===== src/rtl/calc_result_collector.sv =====
// calc_result_collector
//   Reassembles 16-bit results from the upstream calculator's byte stream and
//   queues them in a small first-word-fall-through FIFO.
//
//   A frame is a low byte (phase_in == LO_PHASE) followed by a high byte
//   (phase_in == HI_PHASE). Any other phase between them aborts the frame.
//   A high byte with no low byte before it is ignored.
//
// Parameters
//   DEPTH    FIFO entries; power of two, 2..16
//   LO_PHASE phase value that carries the result low byte
//   HI_PHASE phase value that carries the result high byte
//
// Ports
//   clk        sole clock, rising edge
//   rst_n      synchronous active-low reset
//   byte_in    result byte stream
//   phase_in   upstream sequencing counter
//   out_data   head-of-FIFO result, 16'h0000 when empty
//   out_valid  FIFO non-empty
//   out_ready  consumer accept
//   level      FIFO occupancy
//   overflow   sticky: a completed result was dropped because the FIFO was full
//   clr_ovf    clears overflow (and drop_cnt when present)
//   drop_cnt   saturating count of dropped results
//              (present only with CALC_COLLECTOR_DROP_CNT_EN defined)
//   fsm_state  framing FSM state (0 = IDLE, 1 = HAVE_LO), for observation
//
// Handshake: a result transfers on every rising edge where out_valid and
//   out_ready are both high; out_ready is ignored while out_valid is low, and
//   out_data is held stable until the transfer happens.

module calc_result_collector #(
  parameter int       DEPTH    = 4,
  parameter logic [2:0] LO_PHASE = 3'd5,
  parameter logic [2:0] HI_PHASE = 3'd6
) (
  input  logic                       clk,
  input  logic                       rst_n,
  input  logic [7:0]                 byte_in,
  input  logic [2:0]                 phase_in,
  output logic [15:0]                out_data,
  output logic                       out_valid,
  input  logic                       out_ready,
  output logic [$clog2(DEPTH):0]     level,
  output logic                       overflow,
  input  logic                       clr_ovf,
`ifdef CALC_COLLECTOR_DROP_CNT_EN
  output logic [7:0]                 drop_cnt,
`endif
  output logic [0:0]                 fsm_state
);

  localparam int AW = (DEPTH > 1) ? $clog2(DEPTH) : 1;
  localparam int LW = $clog2(DEPTH) + 1;
  localparam logic [LW-1:0] FULL_LVL = LW'(DEPTH);

  localparam logic [0:0] IDLE    = 1'b0;
  localparam logic [0:0] HAVE_LO = 1'b1;

  logic [0:0]    state;
  logic [7:0]    lo_byte;
  logic [15:0]   mem [DEPTH];
  logic [AW-1:0] wr_ptr;
  logic [AW-1:0] rd_ptr;
  logic [LW-1:0] cnt;

  logic push;
  logic pop;
  logic full;
  logic do_write;
  logic drop;

  assign push      = (state == HAVE_LO) && (phase_in == HI_PHASE);
  assign out_valid = (cnt != '0);
  assign pop       = out_valid && out_ready;
  assign full      = (cnt == FULL_LVL);
  // A full FIFO still accepts a push when the head leaves on the same edge.
  assign do_write  = push && (!full || pop);
  assign drop      = push && full && !pop;

  assign level     = cnt;
  assign fsm_state = state;
  assign out_data  = out_valid ? mem[rd_ptr] : 16'h0000;

  // Framing FSM
  always_ff @(posedge clk) begin
    if (!rst_n) begin
      state   <= IDLE;
      lo_byte <= 8'h00;
    end else begin
      case (state)
        IDLE: begin
          if (phase_in == LO_PHASE) begin
            lo_byte <= byte_in;
            state   <= HAVE_LO;
          end
        end
        HAVE_LO: begin
          if (phase_in == LO_PHASE) begin
            lo_byte <= byte_in;
          end else begin
            // HI completes the frame; any other phase aborts it.
            state <= IDLE;
          end
        end
        default: state <= IDLE;
      endcase
    end
  end

  // Storage is not reset; only pointers and occupancy define validity.
  always_ff @(posedge clk) begin
    if (do_write) begin
      mem[wr_ptr] <= {byte_in, lo_byte};
    end
  end

  always_ff @(posedge clk) begin
    if (!rst_n) begin
      wr_ptr <= '0;
      rd_ptr <= '0;
      cnt    <= '0;
    end else begin
      if (do_write) wr_ptr <= wr_ptr + 1'b1;
      if (pop)      rd_ptr <= rd_ptr + 1'b1;
      if (do_write && !pop)      cnt <= cnt + 1'b1;
      else if (pop && !do_write) cnt <= cnt - 1'b1;
    end
  end

  // Set wins over clear when a drop coincides with clr_ovf.
  always_ff @(posedge clk) begin
    if (!rst_n)       overflow <= 1'b0;
    else if (drop)    overflow <= 1'b1;
    else if (clr_ovf) overflow <= 1'b0;
  end

`ifdef CALC_COLLECTOR_DROP_CNT_EN
  always_ff @(posedge clk) begin
    if (!rst_n) begin
      drop_cnt <= 8'h00;
    end else if (clr_ovf) begin
      drop_cnt <= drop ? 8'h01 : 8'h00;
    end else if (drop && (drop_cnt != 8'hFF)) begin
      drop_cnt <= drop_cnt + 8'h01;
    end
  end
`endif

endmodule


===== config.mk =====
export PLATFORM = asap7
export DESIGN_NAME = calc_result_collector
export DESIGN_NICKNAME = d
export VERILOG_FILES = /design/src/rtl/calc_result_collector.sv
export SDC_FILE = /design/constraint.sdc
export NUM_CORES = 1
export LEC_CHECK = 0
export BUFFER_PORTS_ARGS = -buffer_cell BUFx4_ASAP7_75t_R
export CORE_UTILIZATION = 53
export CORNER = BC
export DETAILED_ROUTE_END_ITERATION = 10
export HOLD_SLACK_MARGIN = 5.0
export PLACE_DENSITY = 0.87
export SLEW_MARGIN = 5
export SYNTH_ARGS = -nofsm -noshare
export SYNTH_HDL_FRONTEND = slang
export SYNTH_SLANG_ARGS = --single-unit

===== constraint.sdc =====
# times in ps, capacitances in fF
create_clock -name clk -period 180 [get_ports clk]
set_input_delay 9 -clock clk [delete_from_list [all_inputs] [get_ports clk]]
set_output_delay 9 -clock clk [all_outputs]
set_load 1 [all_outputs]

==> results of run 1 <==
==> report_power, final <==
part           total (mW)  internal [mW]  switching [mW]
registers           0.759          0.732          0.0260
logic               0.122         0.0753          0.0463
clock network       0.582          0.336           0.246
==> layer usage <==
| layer | share of wire, % | track usage, % | vias up |
|---|---|---|---|
| M7 | 0 | 0 | - |
| M6 | 0.073 | 0 | 0 |
| M5 | 2.0 | 2.24 | 2 |
| M4 | 14 | 3.28 | 45 |
| M3 | 52 | 20.3 | 400 |
| M2 | 32 | 22.2 | 2503 |
| M1 | - | - | 1797 |
==> layout make-up <==
class	count	area share, %
inverter	60	3.80
timing repair buffer	105	14.9
sequential	83	34.0
multi-input combinational	281	40.9
tap	76	3.11
clock buffer	16	3.27
==> synthesized netlist by cell type <==
cell type  number  share of area, %
AND2x2          9               1.3
DFFHQNx1       83                41
AND5x1          3              0.59
XNOR2x2         1              0.27
INVx1          57               4.2
BUFx2          37               4.5
AO21x1         16               2.3
NAND3x1         1              0.27
OR4x2           2              0.39
AOI211x1        1              0.29
AND4x1         52               8.9
NOR2x1          2              0.29
OR2x2           1              0.15
AO21x2          2              0.34
OA21x2         36               6.2
BUFx6f          2              0.49
INVx3           1              0.12
AND3x1         10               1.5
BUFx3           2              0.29
OR4x1          19               3.3
OAI22x1         1              0.24
AOI21x1        35               6.8
AO31x2          1              0.39
OR3x1           4              0.59
BUFx12f         2              0.88
OA211x2        41               8.0
OAI21x1         1              0.20
NAND2x1        42               6.2
OR5x1           1              0.20
INVx2           2              0.20
==> worst max-delay path: stages (launching register included) <==
cell	delay (ps)
DFFHQNx2	56
BUFx12f	21
OA211x2	35
OA21x2	17
BUFx4	18
==> logic make-up (layout without fill, tap and decap cells) <==
kind of cell | Yosys count | count (layout)
xor gates and xnor gates | 1 | 1
DFF | 83 | 83
buffers and inverters | 103 | 181
AOI/OAI and AO/OA | 134 | 134
and+or+nand+nor | 146 | 146
==> state kept, by name, indices dropped and copies added (netlist names), named ones only <==
| signal | count |
|---|---|
| overflow | 1 |
| mem | 64 |
| wr_ptr | 2 |
| lo_byte | 8 |
| level | 3 |
| fsm_state | 1 |
| rd_ptr | 2 |
==> through the flow <==
step | utilization, % | worst slack [ps] | cells | total power, mW
after global placement | 59.2 | 8.80 | 557 | 0.889
after global routing | 66.0 | -40.7 | 621 | 1.49
after floorplan | - | 3.46 | 467 | 0.866
after detailed placement | 59.2 | 4.70 | 557 | 0.891
after CTS | 64.2 | -27.3 | 607 | 1.45
final | 66.0 | -42.6 | 621 | 1.46
==> repair_timing <==
action | 4_1_cts | 5_1_grt
endpoints found under the hold margin | 50 | 0
hold buffers | 31 | 0
pin swaps | 2 | 8
cloned | 1 | 4
setup buffers | 2 | 10
gates resized for setup | 12 | 19
endpoints found under the setup margin | 17 | 60
==> final timing paths <==
kind / from / to / slack (ps) / depth (start not counted)
max: flip-flop / out_data[15] / -43 / 4
min: byte_in[0] / mem[2][8] / 9 / 4
max reg2reg: level[1] / mem[3][3] / -8 / 7
min reg2reg: mem[3][6] / mem[3][6] / 37 / 1
==> results.json, run 1 <==
{
  "cts-htree-levels": 3,
  "ant_nets": 0,
  "layout_common_cells": "80 x DFFHQNx1, 55 x INVx1, 52 x AND4x1",
  "status": "finished with violations",
  "leakage_nw": 54.3,
  "std_cell_rows": 38,
  "cts-root-buf": "BUFx2",
  "finalSetupTns_ps": -660,
  "place_hpwl_um": 835,
  "initial_utilization_pct": 55.2,
  "synthXorXnorAreaFrac_pct": 0.269,
  "yosys.area_share.simple_pct": 23.6,
  "drive_gt1_share_pct": 41.5,
  "cp.arrival_ps": 214,
  "yosysWarnings": 1,
  "io_pins": 37,
  "max_freq_mhz": 4490,
  "fillCellCount": 492,
  "yosysSeqAreaShare_pct": 40.6,
  "synth_seq_cells": 83,
  "tightest_slew_ps": 61.6,
  "dieArea_sq_um": 159,
  "peakVddDrop_mv": 12.4,
  "n_antenna_cell": 0,
  "fin_crit_ps": 223,
  "core_sq_um": 108,
  "ys_types": 30,
  "fp.dieH_um": 12.6,
  "setup_slack_ps": -42.6,
  "crit_type": "reg2out",
  "wl_m3_um": 712,
  "vias": 4747,
  "synthAdderAreaFrac_pct": 0,
  "cts_tree": "built",
  "wl_per_cell_um": 2.22,
  "critPathRequiredTime_ps": 171,
  "slew_headroom_pct": 80.7,
  "cts.clk_slew.worst_paths_ps": 29,
  "syn_inst": 467,
  "hold_class": "in2reg",
  "clock-sinks": 83,
  "violations": "setup timing",
  "hold_ws_ps": 9.36,
  "fin_skew_ps": 4.04,
  "clk_latency_ps": 48,
  "grt_max_degree": 39,
  "critPathMaxFanout": 34,
  "place_area_sq_um": 64.0,
  "avgViaCountPerCell": 7.64,
  "grt_pass1_vias": 4285,
  "cts_buffer_depth": 2,
  "routed_wl_um": 1380,
  "nNetsFinal": 555,
  "grt_use_total_pct": 9.88,
  "setup_viol": 51,
  "synthesis.nets": 482,
  "grt_first_pass_wirelength_um": 2060,
  "cts_made_buffers": 9,
  "final_common_cell": "DFFHQNx1",
  "hold_viol": 0,
  "areaGrowthSynthToFinish_pct": 19.7,
  "crit_path_start_kind": "flip-flop",
  "slew_violations": 0,
  "multi_input_area_sq_um": 29.2,
  "max_cap_violations": 0,
  "drcViolationCount": 0,
  "period_share_pct": 124,
  "p_per_area_mw_per_mm2": 20500,
  "synth_comb_area_leader": "compound AO/OA/AOI/OAI gates",
  "synth_compound_area_share_pct": 24.9,
  "drt_first_pass_iters": 4,
  "routabilityCongestion": 0.555,
  "rsz0062_at_grt": "true",
  "critPathCaptureType": "primary output",
  "grt.overflow.total": 0,
  "drt_iter0_drc": 171,
  "wl_m4_um": 191,
  "seq_area_sq_um": 24.2,
  "postLayoutCellArea_sq_um": 71.4,
  "drt-m2-wl_um": 444,
  "dieWidth_um": 12.6,
  "syn_area_sq_um": 59.6,
  "port_buffers": 36,
  "syn_area_per_cell_sq_um": 0.128
}
Power figures use the tool's default switching activity.
==> run 2, diff against run 1 <==
--- a/config.mk
+++ b/config.mk
@@ -12,5 +12,5 @@
 export HOLD_SLACK_MARGIN = 5.0
 export PLACE_DENSITY = 0.87
-export SLEW_MARGIN = 5
+export SLEW_MARGIN = 20
 export SYNTH_ARGS = -nofsm -noshare
 export SYNTH_HDL_FRONTEND = slang
==> constraint.sdc (replaced) <==
# times in ps, capacitances in fF
create_clock -name clk -period 180 [get_ports clk]
set_input_delay 36 -clock clk [delete_from_list [all_inputs] [get_ports clk]]
set_output_delay 36 -clock clk [all_outputs]
set_load 1 [all_outputs]
==> run 2 against run 1 <==
Compared with the run above:
- the run still ends with setup timing unresolved
- critical endpoint is now out_data[6]
- combinational power fell by 7%
- power decreased by 11%
- die area unchanged
- flip-flop and latch count stayed put
- critical path type unchanged
- clock skew rose by 0.67 ps
==> results.json, run 2 (synthesis gave the netlist of run 1 again) <==
{
  "status": "finished with violations",
  "violations": "setup timing",
  "vias": 4767,
  "fin_cells": 617,
  "p_int_mw": 0.979,
  "largest_reg_flops": 64,
  "drive_gt1_share_pct": 42.3,
  "drt-m2-wl_um": 472,
  "cp.arrival_ps": 201,
  "p_comb_share_pct": 8.8,
  "drt_first_pass_iters": 3,
  "avgViaCountPerCell": 7.73,
  "wl_per_cell_um": 2.27,
  "grt_use_total_pct": 9.69,
  "clock_power_share_pct": 32.5,
  "slew_headroom_pct": 79.2,
  "dp_slack_ps": -3.78,
  "dieWidth_um": 12.6,
  "period_share_pct": 132,
  "nNetsFinal": 551,
  "slew_violations": 0,
  "setup_slack_ps": -56.9,
  "rr_startpoint": "level[1]",
  "cts_tree": "built",
  "n_antenna_cell": 0,
  "fin_util_pct": 67.8,
  "cts-root-buf": "BUFx2",
  "crit_path_start_kind": "flip-flop",
  "dieArea_sq_um": 159,
  "critPathRequiredTime_ps": 144,
  "critPathMaxFanout": 6,
  "rrSetupSlack_ps": -15,
  "max_freq_mhz": 4220,
  "p_sw_mw": 0.318,
  "p_sw_share_pct": 24.5,
  "cts.clk_slew.worst_paths_ps": 30,
  "core_sq_um": 108,
  "clk_latency_ps": 49,
  "postLayoutCellArea_sq_um": 73.3,
  "cts_made_buffers": 9,
  "initial_utilization_pct": 55.2,
  "power_mw": 1.30,
  "final_common_cell": "DFFHQNx1",
  "grt.overflow.total": 0,
  "hold_viol": 0,
  "setup_viol": 84,
  "place_area_sq_um": 65.5,
  "fin_skew_ps": 4.71,
  "port_buffers": 36,
  "p_per_area_mw_per_mm2": 17700,
  "rsz0062_at_grt": "true",
  "routabilityCongestion": 0.569,
  "place_hpwl_um": 845,
  "critPathCaptureType": "primary output",
  "fin_crit_ps": 237,
  "wl_m4_um": 194,
  "wl_m3_um": 705,
  "grt_pass1_vias": 4100,
  "layout_common_cells": "80 x DFFHQNx1, 55 x INVx1, 51 x AND4x1",
  "cts_buffer_depth": 2,
  "hold_path.startpoint": "byte_in[7]",
  "placed_cells": 569,
  "tightest_slew_ps": 66.7,
  "finalSetupTns_ps": -1566,
  "drcViolationCount": 0,
  "drt_iter0_drc": 109,
  "fp.dieH_um": 12.6,
  "grt_first_pass_wirelength_um": 2040,
  "fillCellCount": 427,
  "hold_class": "in2reg",
  "crit_type": "reg2out",
  "ant_nets": 0,
  "top_register": "mem",
  "clock-sinks": 83,
  "grt_max_degree": 39,
  "leakage_nw": 61.3,
  "peakVddDrop_mv": 8.92,
  "routed_wl_um": 1400,
  "cts-htree-levels": 3,
  "io_pins": 37,
  "p_seq_share_pct": 58.7,
  "std_cell_rows": 38,
  "hold_ws_ps": 14.0,
  "areaGrowthSynthToFinish_pct": 23.0,
  "max_cap_violations": 0
}
[run 2: worst max-delay path: stages (launching register included)]
cell,delay [ps]
DFFHQNx2,48
BUFx6f,20
BUFx6f,17
NAND2x1,6
OA211x2,25
OA21x2,16
BUFx4,18
[run 2: routing by layer]
metal	track usage, %	part of all wire [%]
M6	0	0
M4	3.35	14
M5	2.01	1.9
M7	0	0
M2	22.4	34
M3	19.4	50
[run 2: worst paths after layout]
kind                 end  depth (start not counted)
max          out_data[6]                          6
min           lo_byte[7]                          2
max reg2reg    mem[2][0]                          8
min reg2reg    mem[2][2]                          1
[run 2: power by group through the flow]
stage	clock [mW]	sequential, mW	combinational (mW)
final	0.421	0.762	0.114
after global routing	0.438	0.763	0.119
after CTS	0.420	0.761	0.112
after detailed placement	0	0.787	0.108
after global placement	0	0.787	0.107
after floorplan	0	0.783	0.0829
[run 2: layout make-up]
type	count	area [sq um]	share of cell area, %
clock buffers	14	1.39	1.89
well taps	76	2.22	3.02
clock inverters	2	0.190	0.259
repair buffers	101	12.8	17.4
inverters	60	2.77	3.78
multi-input cells	281	29.7	40.5
flip-flops and latches	83	24.2	33.1
[run 2: what timing repair did]
| action | CTS | global route |
|---|---|---|
| endpoints found under the hold margin | 1 | 1 |
| hold buffers | 2 | 1 |
| pin swaps | 30 | 59 |
| setup buffers | 10 | 7 |
| endpoints found under the setup margin | 18 | 85 |
| cloned | 5 | 8 |
| resized for setup | 65 | 36 |
==> run 3, diff against run 2 <==
Settings changed: SETUP_SLACK_MARGIN from default to 2.0.
==> run 3 against run 2 <==
Compared with the run above:
- worst hold slack got worse by 4.7 ps
- wire length fell by 3.0%
- sequential share of layout area barely moved
- critical path type unchanged
- combinational power barely moved
- final cell count rose by 0.32%
- clock-buffer cell count fell by 2
- the run still ends with setup timing unresolved
- fmax fell by 0.59%
- critical path depth did not move
==> results.json, run 3 (synthesis gave the netlist of run 1 again) <==
{
  "status": "finished with violations",
  "violations": "setup timing",
  "cp.arrival_ps": 202,
  "period_share_pct": 132,
  "fin_crit_ps": 238,
  "avgViaCountPerCell": 7.56,
  "port_buffers": 36,
  "initial_utilization_pct": 55.2,
  "grt_max_degree": 37,
  "grt_pass1_vias": 4162,
  "wl_per_cell_um": 2.19,
  "cts_tree": "built",
  "hold_class": "in2reg",
  "ant_nets": 0,
  "clock_power_share_pct": 34.7,
  "grt.overflow.total": 0,
  "p_seq_share_pct": 56.8,
  "place_hpwl_um": 853,
  "dp_slack_ps": -6.67,
  "core_sq_um": 108,
  "critPathMaxFanout": 8,
  "cts-htree-levels": 3,
  "hold_viol": 0,
  "clk_latency_ps": 51,
  "peakVddDrop_mv": 7.15,
  "finalSetupTns_ps": -958,
  "routed_wl_um": 1360,
  "cts_buffer_depth": 2,
  "clock-sinks": 83,
  "setup_viol": 41,
  "p_comb_share_pct": 8.5,
  "cts.clk_slew.worst_paths_ps": 36,
  "std_cell_rows": 38,
  "leakage_nw": 60.4,
  "tightest_slew_ps": 49.4,
  "top_register": "mem",
  "wl_m4_um": 165,
  "largest_reg_flops": 64,
  "p_sw_share_pct": 24.9,
  "dieWidth_um": 12.6,
  "routabilityCongestion": 0.559,
  "drt_first_pass_iters": 4,
  "critPathCaptureType": "primary output",
  "cts-root-buf": "BUFx2",
  "rrSetupSlack_ps": -2,
  "wl_m3_um": 697,
  "slew_violations": 0,
  "rsz0062_at_grt": "true",
  "setup_slack_ps": -58.3,
  "vias": 4679,
  "endpoint": "out_data[15]",
  "placed_cells": 574,
  "p_int_mw": 1.00,
  "n_antenna_cell": 0,
  "slew_headroom_pct": 84.6,
  "drt_iter0_drc": 140,
  "rr_endpoint": "mem[0][5]",
  "fin_skew_ps": 4.85,
  "max_cap_violations": 0,
  "io_pins": 37,
  "crit_path_start_kind": "flip-flop",
  "dieArea_sq_um": 159,
  "areaGrowthSynthToFinish_pct": 23.0,
  "p_sw_mw": 0.334,
  "drcViolationCount": 0,
  "nNetsFinal": 553,
  "grt_use_total_pct": 10.1,
  "layout_common_cells": "81 x DFFHQNx1, 56 x INVx1, 50 x AND4x1",
  "cts_made_buffers": 9,
  "final_common_cell": "DFFHQNx1",
  "rr_worst_depth": 6,
  "fp.dieH_um": 12.6,
  "max_freq_mhz": 4200,
  "fin_cells": 619,
  "rr_startpoint": "level[0]",
  "critPathRequiredTime_ps": 144,
  "grt_first_pass_wirelength_um": 2100,
  "drive_gt1_share_pct": 42.4,
  "crit_type": "reg2out",
  "drt-m2-wl_um": 468,
  "p_per_area_mw_per_mm2": 18200
}
-- run 3: cell count changes in the layout (fill, tap and decap cells not counted), sizes merged --
cell,before,now
OR4,21,22
BUF,115,114
INV,62,64
-- run 3: how the worst min path moves through the flow --
stage	start	to	slack [ps]	cells past startpoint
after global placement	mem[3][0]	mem[3][0]	36	1
after floorplan	mem[2][0]	mem[2][0]	35	1
after CTS	byte_in[7]	lo_byte[7]	10	2
final	byte_in[7]	lo_byte[7]	9	2
after detailed placement	mem[2][0]	mem[2][0]	37	1
after global routing	byte_in[7]	lo_byte[7]	8	2
-- run 3: cell type report --
class	instances	area (sq um)
Inverter	60	2.74
Timing Repair Buffer	102	12.6
Multi-Input combinational cell	282	29.8
Sequential cell	83	24.2
Clock inverter	4	0.350
Clock buffer	12	1.40
Fill cell	472	34.7
Tap cell	76	2.22
-- run 3: what timing repair did --
item	4_1_cts	5_1_grt
gates resized for setup	56	34
pin swaps	25	44
setup buffers	7	12
setup endpoints to repair	17	87
endpoints found under the hold margin	2	0
gates cloned	5	4
hold buffers	3	0
-- run 3: layer usage --
| metal | part of all wire [%] | GRT usage [%] | vias up |
|---|---|---|---|
| M1 | - | - | 1796 |
| M7 | 0 | 0 | - |
| M3 | 51 | 20.2 | 342 |
| M5 | 1.9 | 2.37 | 0 |
| M6 | 0 | 0 | 0 |
| M2 | 34 | 23.1 | 2507 |
| M4 | 12 | 3.45 | 34 |
-- run 3: worst max-delay path, stage by stage (launching register included) --
cell	delay, ps
DFFHQNx2	52
BUFx6f	18
BUFx6f	15
NAND2x1	6
OA211x2	25
OA21x2	17
BUFx4	18
-- run 3: metrics by stage --
| stage | utilization [%] | hold slack, ps | cell area [sq um] | total power, mW |
|---|---|---|---|---|
| after floorplan | - | 35.2 | 59.6 | 0.866 |
| after global placement | 61.1 | 36.2 | 66.0 | 0.892 |
| after detailed placement | 61.1 | 36.5 | 66.0 | 0.895 |
| after CTS | 65.8 | 9.89 | 71.1 | 1.33 |
| after global routing | 67.9 | 7.58 | 73.3 | 1.36 |
| final | 67.9 | 9.31 | 73.3 | 1.34 |
-- run 3: power by group through the flow --
stage / sequential (mW) / combinational (mW) / clock (mW)
finish: 0.761 / 0.114 / 0.464
global route: 0.762 / 0.118 / 0.479
CTS: 0.760 / 0.112 / 0.460
detailed placement: 0.786 / 0.108 / 0
global placement: 0.786 / 0.106 / 0
floorplan: 0.783 / 0.0829 / 0
